==> src/rtl/lif_neuron_sync.sv <==
// +--------------------------------------------------------------------------+
// | lif_neuron_sync: clocked leaky integrate-and-fire neuron with N_IN       |
// | four-phase input channels and one four-phase spike output channel.       |
// | Revision: 1.0                                                            |
// +--------------------------------------------------------------------------+
`default_nettype none

module lif_neuron_sync #(
  parameter int N_IN        = 4,
  parameter int DATA_BITS   = 10,
  parameter int ACC_BITS    = 12,
  parameter int THOLD       = 512,
  parameter int LEAK        = 1,
  parameter int LEAK_PERIOD = 16,
  parameter int REFRACT     = 4
) (
  input  logic                      clk,
  input  logic                      rst,
  input  logic [N_IN*DATA_BITS-1:0] data_in,
  input  logic [N_IN-1:0]           req_in,
  output logic [N_IN-1:0]           ack_in,
  output logic                      req_out,
  input  logic                      ack_out,
  output logic [ACC_BITS-1:0]       potential,
  output logic [1:0]                state_o
);

  localparam int PTR_W = (N_IN > 1) ? $clog2(N_IN) : 1;
  localparam int LC_W  = (LEAK_PERIOD > 1) ? $clog2(LEAK_PERIOD) : 1;
  localparam int RC_W  = (REFRACT > 1) ? $clog2(REFRACT) : 1;
  localparam int SUM_W = ACC_BITS + 2;

  typedef enum logic [1:0] {
    ST_INTEG    = 2'd0,
    ST_FIRE_REQ = 2'd1,
    ST_FIRE_REL = 2'd2,
    ST_REFRACT  = 2'd3
  } state_t;

  state_t               r_state;
  logic [N_IN-1:0]      r_req_meta;
  logic [N_IN-1:0]      r_sreq;
  logic                 r_ack_meta;
  logic                 r_sack;
  logic [PTR_W-1:0]     r_rr_ptr;
  logic [RC_W-1:0]      r_ref_cnt;

  logic [N_IN-1:0]      w_pend;
  logic                 w_grant_vld;
  logic [PTR_W-1:0]     w_grant_idx;
  logic [DATA_BITS-1:0] w_weight;
  logic                 w_leak_tick;
  logic [SUM_W-1:0]     w_add;
  logic [SUM_W-1:0]     w_leak_amt;
  logic [SUM_W-1:0]     w_sum;
  logic [ACC_BITS-1:0]  w_clamped;

  always_ff @(posedge clk or posedge rst) begin
    if (rst) begin
      r_req_meta <= '0;
      r_sreq     <= '0;
      r_ack_meta <= 1'b0;
      r_sack     <= 1'b0;
    end else begin
      r_req_meta <= req_in;
      r_sreq     <= r_req_meta;
      r_ack_meta <= ack_out;
      r_sack     <= r_ack_meta;
    end
  end

  // A channel is pending only in IDLE, i.e. while its ack is still low.
  assign w_pend = r_sreq & ~ack_in;

  // Round-robin: search from r_rr_ptr upward, then wrap to the low channels.
  always_comb begin
    w_grant_vld = 1'b0;
    w_grant_idx = '0;
    w_weight    = '0;
    for (int i = 0; i < N_IN; i++) begin
      if (!w_grant_vld && w_pend[i] && (i >= int'(r_rr_ptr))) begin
        w_grant_vld = 1'b1;
        w_grant_idx = PTR_W'(i);
        w_weight    = data_in[i*DATA_BITS +: DATA_BITS];
      end
    end
    for (int i = 0; i < N_IN; i++) begin
      if (!w_grant_vld && w_pend[i] && (i < int'(r_rr_ptr))) begin
        w_grant_vld = 1'b1;
        w_grant_idx = PTR_W'(i);
        w_weight    = data_in[i*DATA_BITS +: DATA_BITS];
      end
    end
  end

  always_ff @(posedge clk or posedge rst) begin
    if (rst) begin
      ack_in   <= '0;
      r_rr_ptr <= '0;
    end else begin
      for (int i = 0; i < N_IN; i++) begin
        if (ack_in[i]) begin
          if (!r_sreq[i]) ack_in[i] <= 1'b0;
        end else if (w_grant_vld && (w_grant_idx == PTR_W'(i))) begin
          ack_in[i] <= 1'b1;
        end
      end
      if (w_grant_vld) begin
        r_rr_ptr <= (w_grant_idx == PTR_W'(N_IN - 1)) ? '0 : w_grant_idx + 1'b1;
      end
    end
  end

  generate
    if (LEAK_PERIOD > 0) begin : g_leak_on
      logic [LC_W-1:0] r_leak_cnt;
      always_ff @(posedge clk or posedge rst) begin
        if (rst) begin
          r_leak_cnt <= '0;
        end else if (r_leak_cnt == LC_W'(LEAK_PERIOD - 1)) begin
          r_leak_cnt <= '0;
        end else begin
          r_leak_cnt <= r_leak_cnt + 1'b1;
        end
      end
      assign w_leak_tick = (r_leak_cnt == LC_W'(LEAK_PERIOD - 1));
    end else begin : g_leak_off
      assign w_leak_tick = 1'b0;
    end
  endgenerate

  // Two guard bits: one for overflow above the accumulator, one for going negative.
  assign w_add      = w_grant_vld ? SUM_W'(w_weight) : '0;
  assign w_leak_amt = (w_leak_tick && (r_state == ST_INTEG)) ? SUM_W'(LEAK) : '0;
  assign w_sum      = SUM_W'(potential) + w_add - w_leak_amt;

  always_comb begin
    if (w_sum[SUM_W-1]) begin
      w_clamped = '0;
    end else if (w_sum[ACC_BITS]) begin
      w_clamped = '1;
    end else begin
      w_clamped = w_sum[ACC_BITS-1:0];
    end
  end

  always_ff @(posedge clk or posedge rst) begin
    if (rst) begin
      r_state   <= ST_INTEG;
      potential <= '0;
      req_out   <= 1'b0;
      r_ref_cnt <= '0;
    end else begin
      case (r_state)
        ST_INTEG: begin
          if (w_clamped >= ACC_BITS'(THOLD)) begin
            potential <= '0;
            req_out   <= 1'b1;
            r_state   <= ST_FIRE_REQ;
          end else begin
            potential <= w_clamped;
          end
        end
        ST_FIRE_REQ: begin
          if (r_sack) begin
            req_out <= 1'b0;
            r_state <= ST_FIRE_REL;
          end
        end
        ST_FIRE_REL: begin
          if (!r_sack) begin
            r_ref_cnt <= '0;
            r_state   <= (REFRACT == 0) ? ST_INTEG : ST_REFRACT;
          end
        end
        default: begin
          if (r_ref_cnt == RC_W'(REFRACT - 1)) begin
            r_state <= ST_INTEG;
          end else begin
            r_ref_cnt <= r_ref_cnt + 1'b1;
          end
        end
      endcase
    end
  end

  assign state_o = r_state;

endmodule

`default_nettype wire

==> config.mk <==
export PLATFORM = ihp-sg13g2
export DESIGN_NAME = lif_neuron_sync
export DESIGN_NICKNAME = d
export VERILOG_FILES = /design/src/rtl/lif_neuron_sync.sv
export SDC_FILE = /design/constraint.sdc
export NUM_CORES = 1
export LEC_CHECK = 0
export ABC_AREA = 1
export BUFFER_PORTS_ARGS = -buffer_cell sg13g2_buf_2
export CORE_MARGIN = 18
export CORE_UTILIZATION = 40
export DETAILED_ROUTE_END_ITERATION = 7
export PLACE_DENSITY = 0.64
export SLEW_MARGIN = 15
export SYNTH_ARGS = -nofsm -noshare
export SYNTH_HDL_FRONTEND = slang
export SYNTH_SLANG_ARGS = --single-unit
==> constraint.sdc <==
create_clock -name clk -period 3.3 [get_ports clk]
set_clock_uncertainty 0.05 [all_clocks]
set_input_delay 0.66 -clock clk [delete_from_list [all_inputs] [get_ports clk]]
set_output_delay 0.66 -clock clk [all_outputs]
set_load 0.1 [all_outputs]
---- Word level (Yosys, flattened, before mapping) ----
Cells that the tools add are included.
W data, S select, Z words.
operators by class
  reduce and logical (&&, ||, !) cells .... 31
  eq/ne operators ......................... 11
  bitwise gates (word level) .............. 3
  $add $sub $neg .......................... 5
  magnitude comparators ................... 7
  muxes and demuxes ....................... 50
operator list
  operator                number
  $mux W10                8
  $mux W12                3
  $mux W2                 12
  $mux W1                 23
  $logic_and A1 B1 Y1     17
  $sub A13 B1 Y14         1
  $add A12 B10 Y13        1
  $ge A12 B10 Y1 const B  1
  $eq A2 B2 Y1 const B    4
  $logic_not A1 Y1        6
  $pmux W2 S3             1
  $reduce_and A3 Y1       2
  $add A2 B1 Y2 const B   2
  $add A4 B1 Y4 const B   1
  $and A4 B4 Y4           1
  $eq A2 B1 Y1 const B    2
  $eq A4 B4 Y1 const B    1
  $ge A1 B2 Y1 const A    2
  $logic_not A2 Y1        2
  $lt A1 B2 Y1 const A    2
  $mux W4                 1
  $ne A2 B1 Y1 const B    2
  $ne A2 B2 Y1 const B    2
  $not A4 Y4              1
  9 further kinds         9
storage, ports and cells
  output and inout port bits .............. 19
  flip-flop bits (word level) ............. 37
  bits of input ports ..................... 47

---- Depth between registers and ports, before layout ----
Gate-level depths: netlist (run 1).
  depth in word-level cells ............... 35
  mapped depth ............................ 35
  gate-level depth less buffers ........... 34

---- Worst setup path before layout (run 1) ----
Ideal clock, no wire load.
  path kind ............................... register to register
  from .................................... register ack_in[1]
  to ...................................... register potential[2]
  cell stages (with the launch flop) ...... 29
  slack ................................... 0.652 ns
  data required time ...................... 3.120 ns
  arrival ................................. 2.468 ns
  clock period less this slack ............ 2.648 ns
  cell sequence ........................... dfrbpq_1 -> inv_1 -> nand3_1 -> nand2_2 -> nor3_2 -> nand3_1 -> a21oi_2 -> nand2_1 -> nand3_1 -> xnor2_1 -> xor2_1 -> nand2_2 -> nand2_1 -> nand2_2 -> nand2_2 -> nand2_2 -> nand2_2 -> nand2_2 -> nand2_2 -> nand3_1 -> nand2_2 -> nand2_2 -> nand2_1 -> nor2b_2 -> nor2_2 -> nand2_2 -> nor2_2 -> nand3_1 -> o21ai_1
between the ends
  word-level cells in the longest chain between the ends .. 31
  elaborated cells on any way between the ends .. 37
  classes of those cells .................. 2 x add/sub; 1 x order compare; 16 x mux; 2 x bitwise; 16 x reduce/logical
RTL lines
  what                                        line  RTL
  start, declared                             21    output logic [N_IN-1:0] ack_in,
  start signal, assigned                      98    ack_in <= '0;
  start signal, assigned by index             103   if (!r_sreq[i]) ack_in[i] <= 1'b0;
  start signal, assigned by index             105   ack_in[i] <= 1'b1;
  $not A4 Y4 *                                73    assign w_pend = r_sreq & ~ack_in;
  $and A4 B4 Y4 *                             73
  $logic_and A1 B1 Y1 (2 in series)           81    if (!w_grant_vld && w_pend[i] && (i >= int'(r_rr_ptr))) begin
  $mux W1                                     81
  $logic_not A1 Y1                            81
  $logic_and A1 B1 Y1 (2 in series)           81
  $mux W1                                     81
  $logic_not A1 Y1                            81
  [... 13 more ...]                           n/a
  $mux W10 / $mux W1 (equally long branches)  88    if (!w_grant_vld && w_pend[i] && (i < int'(r_rr_ptr))) begin
  $mux W10 *                                  133   assign w_add = w_grant_vld ? SUM_W'(w_weight) : '0;
  $add A12 B10 Y13 *                          135   assign w_sum = SUM_W'(potential) + w_add - w_leak_amt;
  $sub A13 B1 Y14 *                           135
  $mux W12                                    140   end else if (w_sum[ACC_BITS]) begin
  $mux W12 *                                  138   if (w_sum[SUM_W-1]) begin
  $ge A12 B10 Y1                              156   if (w_clamped >= ACC_BITS'(THOLD)) begin
  $mux W12 *                                  156
  end signal, assigned                        161   potential <= w_clamped;
  end, declared                               24    output logic [ACC_BITS-1:0] potential,
Every way passes the cells marked *; elsewhere a longest branch is shown, timed or not.
A chain may end at the register's enable or synchronous reset.

---- Final worst setup path (run 1) ----
  from .................................... register r_rr_ptr[1]
  to ...................................... register potential[3]
between the ends
  word-level cells in the longest chain between the ends .. 33
  elaborated cells on any way between the ends .. 45
  classes of those cells .................. 2 x add/sub; 7 x order compare; 18 x mux; 18 x reduce/logical
RTL lines
  what                                        line  RTL
  start, declared                             45    logic [PTR_W-1:0] r_rr_ptr;
  start signal, assigned                      109   r_rr_ptr <= (w_grant_idx == PTR_W'(N_IN - 1)) ? '0 : w_grant_idx + 1'b1;
  $ge A1 B2 Y1                                81
  $logic_and A1 B1 Y1                         81
  $mux W1                                     81
  $logic_not A1 Y1                            81
  $logic_and A1 B1 Y1 (2 in series)           81
  $mux W1                                     81
  $logic_not A1 Y1                            81
  $logic_and A1 B1 Y1 (2 in series)           81
  [... 15 more ...]                           n/a
  $mux W10 / $mux W1 (equally long branches)  88
  $mux W10 *                                  133
  $add A12 B10 Y13 *                          135
  $sub A13 B1 Y14 *                           135
  $mux W12                                    140
  $mux W12 *                                  138
  $ge A12 B10 Y1                              156
  $mux W12 *                                  156
Marks and branches as above.

==> flow_metrics.env, run 1 <==
export IMPL_outcome="finished clean"
export IMPL_post_place_ws_ns=0.485
export IMPL_grt_max_degree=9
export IMPL_cts_hold_buf=0
export IMPL_path_class="register to register"
export IMPL_yosysTopAreaCellShare_pct=41.7
export IMPL_worstHoldPathCells=0
export IMPL_rsz0062_at_grt="false"
export IMPL_finalCritPeriodShare_pct=85.7
export IMPL_ys_top_cells_by_area="dfrbpq_1, nand2_1, nand2_2"
export IMPL_antenna_cells=0
export IMPL_post_cts_setup_buffer_count=0
export IMPL_post_cts_resized=0
export IMPL_portBuffers=62
export IMPL_netlist_top_cells_count="nand2_1, dfrbpq_1, nand3_1, inv_1, nand2_2"
export IMPL_multi_input_area_um2=2040
export IMPL_vias=1962
export IMPL_cpMostUsedCell="nand2_2"
export IMPL_cp_slowest_cell="dfrbpq_1"
export IMPL_grt_pass1_vias=2084
export IMPL_worst_slack_ns=0.471
export IMPL_numClockSinks=34
export IMPL_final_setup_tns_ns=0
export IMPL_setup_viol=0
export IMPL_io_pins=66
export IMPL_fmax_ghz=0.353
export IMPL_firstDrtPassIters=4
export IMPL_tap_cells=0
export IMPL_yosysMostFrequentCell="nand2_1"
export IMPL_dp_hpwl_mm=6.42
export IMPL_startpoint_type="register"
export IMPL_power_density_nw_per_um2=478
export IMPL_reg2reg_slack_ns=0.47
export IMPL_clockRootBuffer="buf_4"
export IMPL_die_h_um=136
export IMPL_ff_latch_area_um2=1670
export IMPL_drv_fanout=0
export IMPL_reg2reg_from="r_rr_ptr[1]"
export IMPL_placed_area_um2=4570
export IMPL_r2r_end="potential[3]"
export IMPL_drtIter0Drc=132
export IMPL_slowest_delay_ns=0.25
export IMPL_avgRoutedWirePerCell_um=21.5
export IMPL_grt_overflow_total=0
export IMPL_ant_nets=0
export IMPL_netlist_instances=290
export IMPL_cp_max_fo=8
export IMPL_ys_flop_type="dfrbpq_1"
export IMPL_synth_seq_cells=34
export IMPL_relSlewSlack_pct=89.8
export IMPL_grt_pass1_wl_mm=12.4
export IMPL_clk_pin_slew_worst_paths_ns=0.04
export IMPL_reg2reg_depth=31
export IMPL_viasPerCell=5.27
export IMPL_whs_ns=0.144
export IMPL_hold_end="r_sreq[3]"
export IMPL_power_w=0.00226
export IMPL_cap_viol_max_count=0
export IMPL_crit_path_end_kind="register"
export IMPL_ir_worst_vdd_v=0.00600
export IMPL_start_util_pct=40.9
export IMPL_yosysTopAreaCell="dfrbpq_1"
export IMPL_layout_area_overhead_vs_synth_pct=18.5
export IMPL_crit_arrival_ns=2.87
export IMPL_n_fill_cell=612
export IMPL_slew_viol_final=0
export IMPL_hold_start="r_req_meta[3]"
export IMPL_cts_max_level=3
export IMPL_yosys_cell_types_count=31
export IMPL_tritoncts="done"
export IMPL_cts_buffer_depth=2
export IMPL_ys_seq_area_share_pct=41.7
export IMPL_final_nets=415
export IMPL_clk_latency_ns=0.23
export IMPL_cp_required_ns=3.34
export IMPL_drcViolationCount=0
export IMPL_chipWidth_um=136
export IMPL_coreArea_um2=9770
export IMPL_ys_warn_count=1
export IMPL_grt_usage_pct=6.16
export IMPL_synth_area_um2=3990
export IMPL_antenna_found_initial=0
export IMPL_cts_made_buffers=9
export IMPL_power_leakage_nw=335
export IMPL_syn_avg_cell_area_um2=13.8
export IMPL_fp_dieArea_um2=18500
export IMPL_core_rowCount=26
export IMPL_drive_gt1_share_pct=33.6
export IMPL_hold_viol=0
export IMPL_worst_pin_slew_ns=0.255
export IMPL_gp_congestion=0.474
export IMPL_fin_crit_ns=2.83
export IMPL_drt_wl_total_mm=8.00
export IMPL_final_area_um2=4730
export IMPL_hold_class="register to register"
[placed cells by master, fill, tap and decap left out, drive strengths merged]
cell type	instances
buf	79
nand2	76
inv	40
dfrbpq	34
nor2	32
nand3	30
o21ai	15
xnor2	11
a21oi	11
nor2b	10
xor2	6
or2	6
a22oi	5
nor3	4
tielo	3
nand2b	3
nand4	2
a21o	2
and2	1
a221oi	1
nand3b	1
[metal layers]
metal	global-route usage [%]	wire length, um	vias to the layer above	share of wire (%)
Metal2	15.4	4210	833	53
Metal1	-	-	1107	-
Metal4	0	97	0	1.2
Metal3	9.87	3700	22	46
Metal5	0	0	-	0
[where the power goes]
group | internal (W) | switching [W]
sequential | 0.000702 | 0.0000572
clock | 0.000105 | 0.000104
combinational | 0.000444 | 0.000851
[worst max path at each step]
stage,slack (ns),end,from,depth (start not counted)
after detailed placement,0.49,potential[8],r_rr_ptr[1],31
after global placement,0.50,potential[8],r_rr_ptr[1],31
after floorplan,0.65,potential[2],ack_in[1],28
after CTS,0.46,potential[8],r_rr_ptr[1],31
after global routing,0.14,potential[8],r_rr_ptr[1],31
final,0.47,potential[3],r_rr_ptr[1],31
[per-stage QoR]
step | instances | util [%]
final | 372 | 48.5
after global routing | 372 | 48.5
after CTS | 372 | 48.5
after detailed placement | 357 | 46.8
after global placement | 357 | 46.8
after floorplan | 292 | -
[worst max-delay path: cells and delay by family (launching register included)]
family | cells | cell delay, ns
compound gates | 3 | 0.36
flops | 1 | 0.25
buf+inv | 2 | 0.27
simple gates | 26 | 1.78
[area by class of cell]
cell class,instances,share of cell area (%)
flip-flops and latches,34,35.2
multi-input cells,216,43.2
clock inverters,6,0.690
tie cells,3,0.460
inverters,34,4.56
clock buffers,9,2.76
repair buffers,70,13.1
[kinds of logic after synthesis]
logic type             after synthesis  synth area share [%]
AO/OA/AOI/OAI                       34                  8.40
XOR/XNOR                            17                  6.18
buffers and inverters               39                  6.91
flip-flops                          34                  41.7
other                                1                 0.182
AND/OR/NAND/NOR                    165                  36.6
[flip-flops by register name, summed over array words and instances (netlist names)]
signal	count
r_ref_cnt	2
r_ack_meta	1
req_out	1
potential	9
state_o	2
r_sack	1
r_rr_ptr	2
r_req_meta	4
ack_in	4
r_sreq	4
g_leak_on.r_leak_cnt	4
Power figures use the tool's default switching activity.
==> inputs of run 2 (changes only) <==
==> constraint.sdc (replaced) <==
create_clock -name clk -period 3.2 [get_ports clk]
set_clock_uncertainty 0.05 [all_clocks]
set_input_delay 0.64 -clock clk [delete_from_list [all_inputs] [get_ports clk]]
set_output_delay 0.64 -clock clk [all_outputs]
set_load 0.1 [all_outputs]
==> flow_metrics.env, run 2 (synthesis results as in run 1) <==
export IMPL_grt_max_degree=9
export IMPL_cp_required_ns=3.25
export IMPL_drt_metal2_wl_mm=4.08
export IMPL_seq_power_share_pct=33.8
export IMPL_drtIter0Drc=96
export IMPL_p_sw_share_pct=44.5
export IMPL_cap_viol_max_count=0
export IMPL_reg2reg_from="r_rr_ptr[1]"
export IMPL_post_cts_setup_buffer_count=0
export IMPL_grt_pass1_wl_mm=12.1
export IMPL_hold_viol=0
export IMPL_die_h_um=136
export IMPL_clk_pin_slew_worst_paths_ns=0.04
export IMPL_final_area_um2=4720
export IMPL_top_register="potential"
export IMPL_clk_latency_ns=0.22
export IMPL_fp_dieArea_um2=18500
export IMPL_hold_end="r_sreq[1]"
export IMPL_r2r_end="potential[8]"
export IMPL_final_setup_tns_ns=0
export IMPL_coreArea_um2=9770
export IMPL_portBuffers=62
export IMPL_crit_arrival_ns=2.75
export IMPL_worst_slack_ns=0.496
export IMPL_reg2reg_slack_ns=0.50
export IMPL_dr_wl_metal3_mm=3.70
export IMPL_core_rowCount=26
export IMPL_worstHoldPathCells=0
export IMPL_ant_nets=0
export IMPL_p_switching_w=0.00103
export IMPL_drcViolationCount=0
export IMPL_clockPowerShare_pct=9.3
export IMPL_finalCritPeriodShare_pct=84.5
export IMPL_combPwrFrac_pct=56.9
export IMPL_relSlewSlack_pct=90.6
export IMPL_cp_slowest_cell="dfrbpq_1"
export IMPL_fin_crit_ns=2.70
export IMPL_setup_viol=0
export IMPL_dp_hpwl_mm=6.40
export IMPL_layout_commonest_cell="buf_2"
export IMPL_power_density_nw_per_um2=492
export IMPL_path_class="register to register"
export IMPL_rsz0062_at_grt="false"
export IMPL_fmax_ghz=0.370
export IMPL_start_util_pct=40.9
export IMPL_outcome="finished clean"
export IMPL_clockRootBuffer="buf_4"
export IMPL_cts_made_buffers=9
export IMPL_post_cts_resized=0
export IMPL_hold_class="register to register"
export IMPL_mostFrequentLayoutCells="buf_2, nand2_1, dfrbpq_1, inv_1, nand3_1"
export IMPL_worst_pin_slew_ns=0.237
export IMPL_cpMostUsedCell="nand2_2"
export IMPL_post_place_ws_ns=0.486
export IMPL_hold_start="r_req_meta[1]"
export IMPL_grt_usage_pct=6.13
export IMPL_drt_wl_total_mm=7.85
export IMPL_numClockSinks=34
export IMPL_slowest_delay_ns=0.23
export IMPL_layout_area_overhead_vs_synth_pct=18.3
export IMPL_viasPerCell=5.27
export IMPL_antenna_found_initial=0
export IMPL_reg2reg_depth=30
export IMPL_grt_pass1_vias=2009
export IMPL_gp_congestion=0.488
export IMPL_placed_area_um2=4560
export IMPL_slew_viol_final=0
export IMPL_drive_gt1_share_pct=33.7
export IMPL_startpoint_type="register"
export IMPL_cts_max_level=3
export IMPL_chipWidth_um=136
export IMPL_tritoncts="done"
export IMPL_tap_cells=0
export IMPL_largest_register_ff_count=9
export IMPL_vias=1957
export IMPL_grt_overflow_total=0
export IMPL_firstDrtPassIters=4
export IMPL_power_leakage_nw=338
export IMPL_cts_buffer_depth=2
export IMPL_final_nets=414
export IMPL_drv_fanout=0
export IMPL_p_int_w=0.00129
export IMPL_cts_hold_buf=0
export IMPL_avgRoutedWirePerCell_um=21.2
export IMPL_crit_path_end_kind="register"
export IMPL_io_pins=66
export IMPL_ir_worst_vdd_v=0.00333
export IMPL_antenna_cells=0
export IMPL_wl_metal4_um=48
export IMPL_cp_max_fo=8
## run 2: stage by stage
step | power, W | hold WS [ns] | instances | util, %
after global routing | 0.00250 | 0.149 | 371 | 48.4
after global placement | 0.00211 | 0.135 | 356 | 46.7
after floorplan | 0.00189 | 0.134 | 292 | -
after detailed placement | 0.00212 | 0.135 | 356 | 46.7
final | 0.00232 | 0.146 | 371 | 48.4
after CTS | 0.00234 | 0.146 | 371 | 48.4
## run 2: power groups by stage
| stage | Clock (W) | Combinational, W | Sequential [W] |
|---|---|---|---|
| final | 0.000216 | 0.00132 | 0.000786 |
| after global routing | 0.000242 | 0.00146 | 0.000798 |
| after CTS | 0.000224 | 0.00133 | 0.000787 |
| after detailed placement | 0 | 0.00133 | 0.000793 |
| after global placement | 0 | 0.00132 | 0.000790 |
| after floorplan | 0 | 0.000880 | 0.00101 |
## run 2: worst max-delay path: cells and delay by family (launching register included)
kind,cells,cell delay (ns)
and+or+nand+nor,24,1.71
xor gates and xnor gates,2,0.31
AOI/OAI and AO/OA,2,0.14
DFF,1,0.23
buffers and inverters,2,0.12
## run 2: area by class of cell
type / count / area, um2
multi-input cells: 216 / 2040
repair buffers: 69 / 613
tie cells: 3 / 21.8
clock buffers: 9 / 131
clock inverters: 6 / 32.7
fillers: 607 / 5040
flip-flops and latches: 34 / 1670
inverters: 34 / 216
## run 2: layer usage
layer,global-route usage (%),share of wire (%),vias to the layer above
Metal1,-,-,1105
Metal3,10.5,47,26
Metal4,0,0.61,3
Metal5,0,0.20,-
Metal2,14.4,52,823
## run 2: worst max-delay path by stage
stage | to | slack [ns] | start | depth (start not counted)
final | potential[8] | 0.50 | r_rr_ptr[1] | 30
after floorplan | potential[2] | 0.55 | ack_in[1] | 28
after global routing | potential[8] | 0.26 | r_rr_ptr[1] | 28
after detailed placement | potential[8] | 0.49 | data_in[0] | 26
after CTS | potential[8] | 0.50 | r_rr_ptr[1] | 30
after global placement | potential[8] | 0.54 | data_in[0] | 26
==> inputs of run 3 (changes only) <==
==> constraint.sdc (replaced) <==
create_clock -name clk -period 2.85 [get_ports clk]
set_clock_uncertainty 0.05 [all_clocks]
set_input_delay 0.57 -clock clk [delete_from_list [all_inputs] [get_ports clk]]
set_output_delay 0.57 -clock clk [all_outputs]
set_load 0.1 [all_outputs]
==> flow_metrics.env, run 3 (synthesis results as in run 1) <==
export IMPL_ir_worst_vdd_v=0.0113
export IMPL_antenna_cells=0
export IMPL_grt_overflow_total=0
export IMPL_postLayoutCoreUtil_pct=49.9
export IMPL_hold_class="register to register"
export IMPL_final_nets=432
export IMPL_firstDrtPassIters=4
export IMPL_tritoncts="done"
export IMPL_drtIter0Drc=95
export IMPL_cts_made_buffers=9
export IMPL_crit_arrival_ns=2.68
export IMPL_grt_max_degree=9
export IMPL_power_density_nw_per_um2=550
export IMPL_crit_family="simple AND/OR/NAND/NOR gates"
export IMPL_antenna_found_initial=0
export IMPL_cap_viol_max_count=0
export IMPL_drive_gt1_share_pct=33.9
export IMPL_tap_cells=0
export IMPL_reg2reg_slack_ns=0.22
export IMPL_chipWidth_um=136
export IMPL_avgRoutedWirePerCell_um=20.9
export IMPL_portBuffers=62
export IMPL_power_leakage_nw=323
export IMPL_io_pins=66
export IMPL_clk_pin_slew_worst_paths_ns=0.04
export IMPL_relSlewSlack_pct=90.1
export IMPL_cp_max_fo=6
export IMPL_clockRootBuffer="buf_4"
export IMPL_startpoint="r_rr_ptr[1]"
export IMPL_cp_depth=33
export IMPL_final_area_um2=4880
export IMPL_viasPerCell=5.29
export IMPL_fp_dieArea_um2=18500
export IMPL_finalCritPeriodShare_pct=92.3
export IMPL_whs_ns=0.142
export IMPL_fin_crit_ns=2.63
export IMPL_vias=2057
export IMPL_post_place_ws_ns=0.191
export IMPL_placed_area_um2=4570
export IMPL_drv_fanout=0
export IMPL_r2r_end="req_out"
export IMPL_grt_pass1_vias=2096
export IMPL_ant_nets=0
export IMPL_clk_latency_ns=0.22
export IMPL_coreArea_um2=9770
export IMPL_top_register="potential"
export IMPL_worstPathBufferInverterCount=2
export IMPL_fmax_ghz=0.380
export IMPL_layout_commonest_cell="buf_2"
export IMPL_start_util_pct=40.9
export IMPL_die_h_um=136
export IMPL_dp_hpwl_mm=6.48
export IMPL_startpoint_type="register"
export IMPL_largest_register_ff_count=9
export IMPL_cp_slowest_cell="dfrbpq_2"
export IMPL_drt_wl_total_mm=8.12
export IMPL_setup_worst_path_end="req_out"
export IMPL_mostFrequentLayoutCells="buf_2, nand2_1, inv_1, nand3_1, dfrbpq_1"
export IMPL_slowest_delay_ns=0.22
export IMPL_crit_path_end_kind="register"
export IMPL_worst_pin_slew_ns=0.248
export IMPL_cpMostUsedCell="nand2_2"
export IMPL_grt_usage_pct=6.08
export IMPL_worst_slack_ns=0.220
export IMPL_numClockSinks=34
export IMPL_cts_max_level=3
export IMPL_hold_viol=0
export IMPL_slew_viol_final=0
export IMPL_hold_start="r_ack_meta"
export IMPL_cts_buffer_depth=2
export IMPL_cp_required_ns=2.90
export IMPL_outcome="finished clean"
export IMPL_setup_viol=0
export IMPL_path_class="register to register"
export IMPL_grt_pass1_wl_mm=12.3
export IMPL_core_rowCount=26
export IMPL_final_setup_tns_ns=0
export IMPL_reg2reg_depth=33
export IMPL_layout_area_overhead_vs_synth_pct=22.1
export IMPL_drcViolationCount=0
export IMPL_gp_congestion=0.486
export IMPL_reg2reg_from="r_rr_ptr[1]"
## run 3: changes by cell type in the layout (fill, tap and decap cells not counted), sizes merged
cell / previous run / this run
buf: 78 / 96
## run 3: worst reg2reg max path: cells and delay by family, from the launching register on
kind                   cells  stage delay, ns
buffers and inverters      2            0.14
DFF                        1            0.22
AOI/OAI and AO/OA          2            0.30
and+or+nand+nor           29            1.81
## run 3: how the worst min path moves through the flow
stage	to	cells past startpoint
after floorplan	r_sack	0
after global placement	r_sreq[1]	0
after detailed placement	r_sreq[1]	0
after CTS	r_sack	0
after global routing	r_sreq[1]	0
final	r_sack	0
## run 3: report_power, final
part           total [W]  internal [W]  switching [W]
sequential      0.000884      0.000818      0.0000662
clock           0.000242      0.000122       0.000120
combinational    0.00156      0.000555        0.00100
total            0.00268       0.00149        0.00119
## run 3: area by class of cell
class / instances / area (um2)
fillers: 621 / 4890
multi-input cells: 216 / 2060
flip-flops and latches: 34 / 1670
repair buffers: 87 / 744
inverters: 34 / 216
clock buffers: 9 / 131
clock inverters: 6 / 32.7
tie cells: 3 / 21.8
## run 3: per-layer routing
metal	vias up	track usage, %	wire [um]
Metal5	-	0	0
Metal4	0	0	64
Metal3	25	10.4	3770
Metal2	891	14.3	4280
Metal1	1141	-	-
## run 3: what timing repair did
item	in CTS	in global routing
setup buffers	0	17
setup endpoints to repair	0	11
hold buffers	0	0
resized for setup	0	7
## run 3: per-stage QoR
stage,power [W],instances
3_5_place_dp,0.00238,357
2_1_floorplan,0.00212,292
5_1_grt,0.00288,389
3_3_place_gp,0.00237,357
4_1_cts,0.00263,372
6_report,0.00268,389
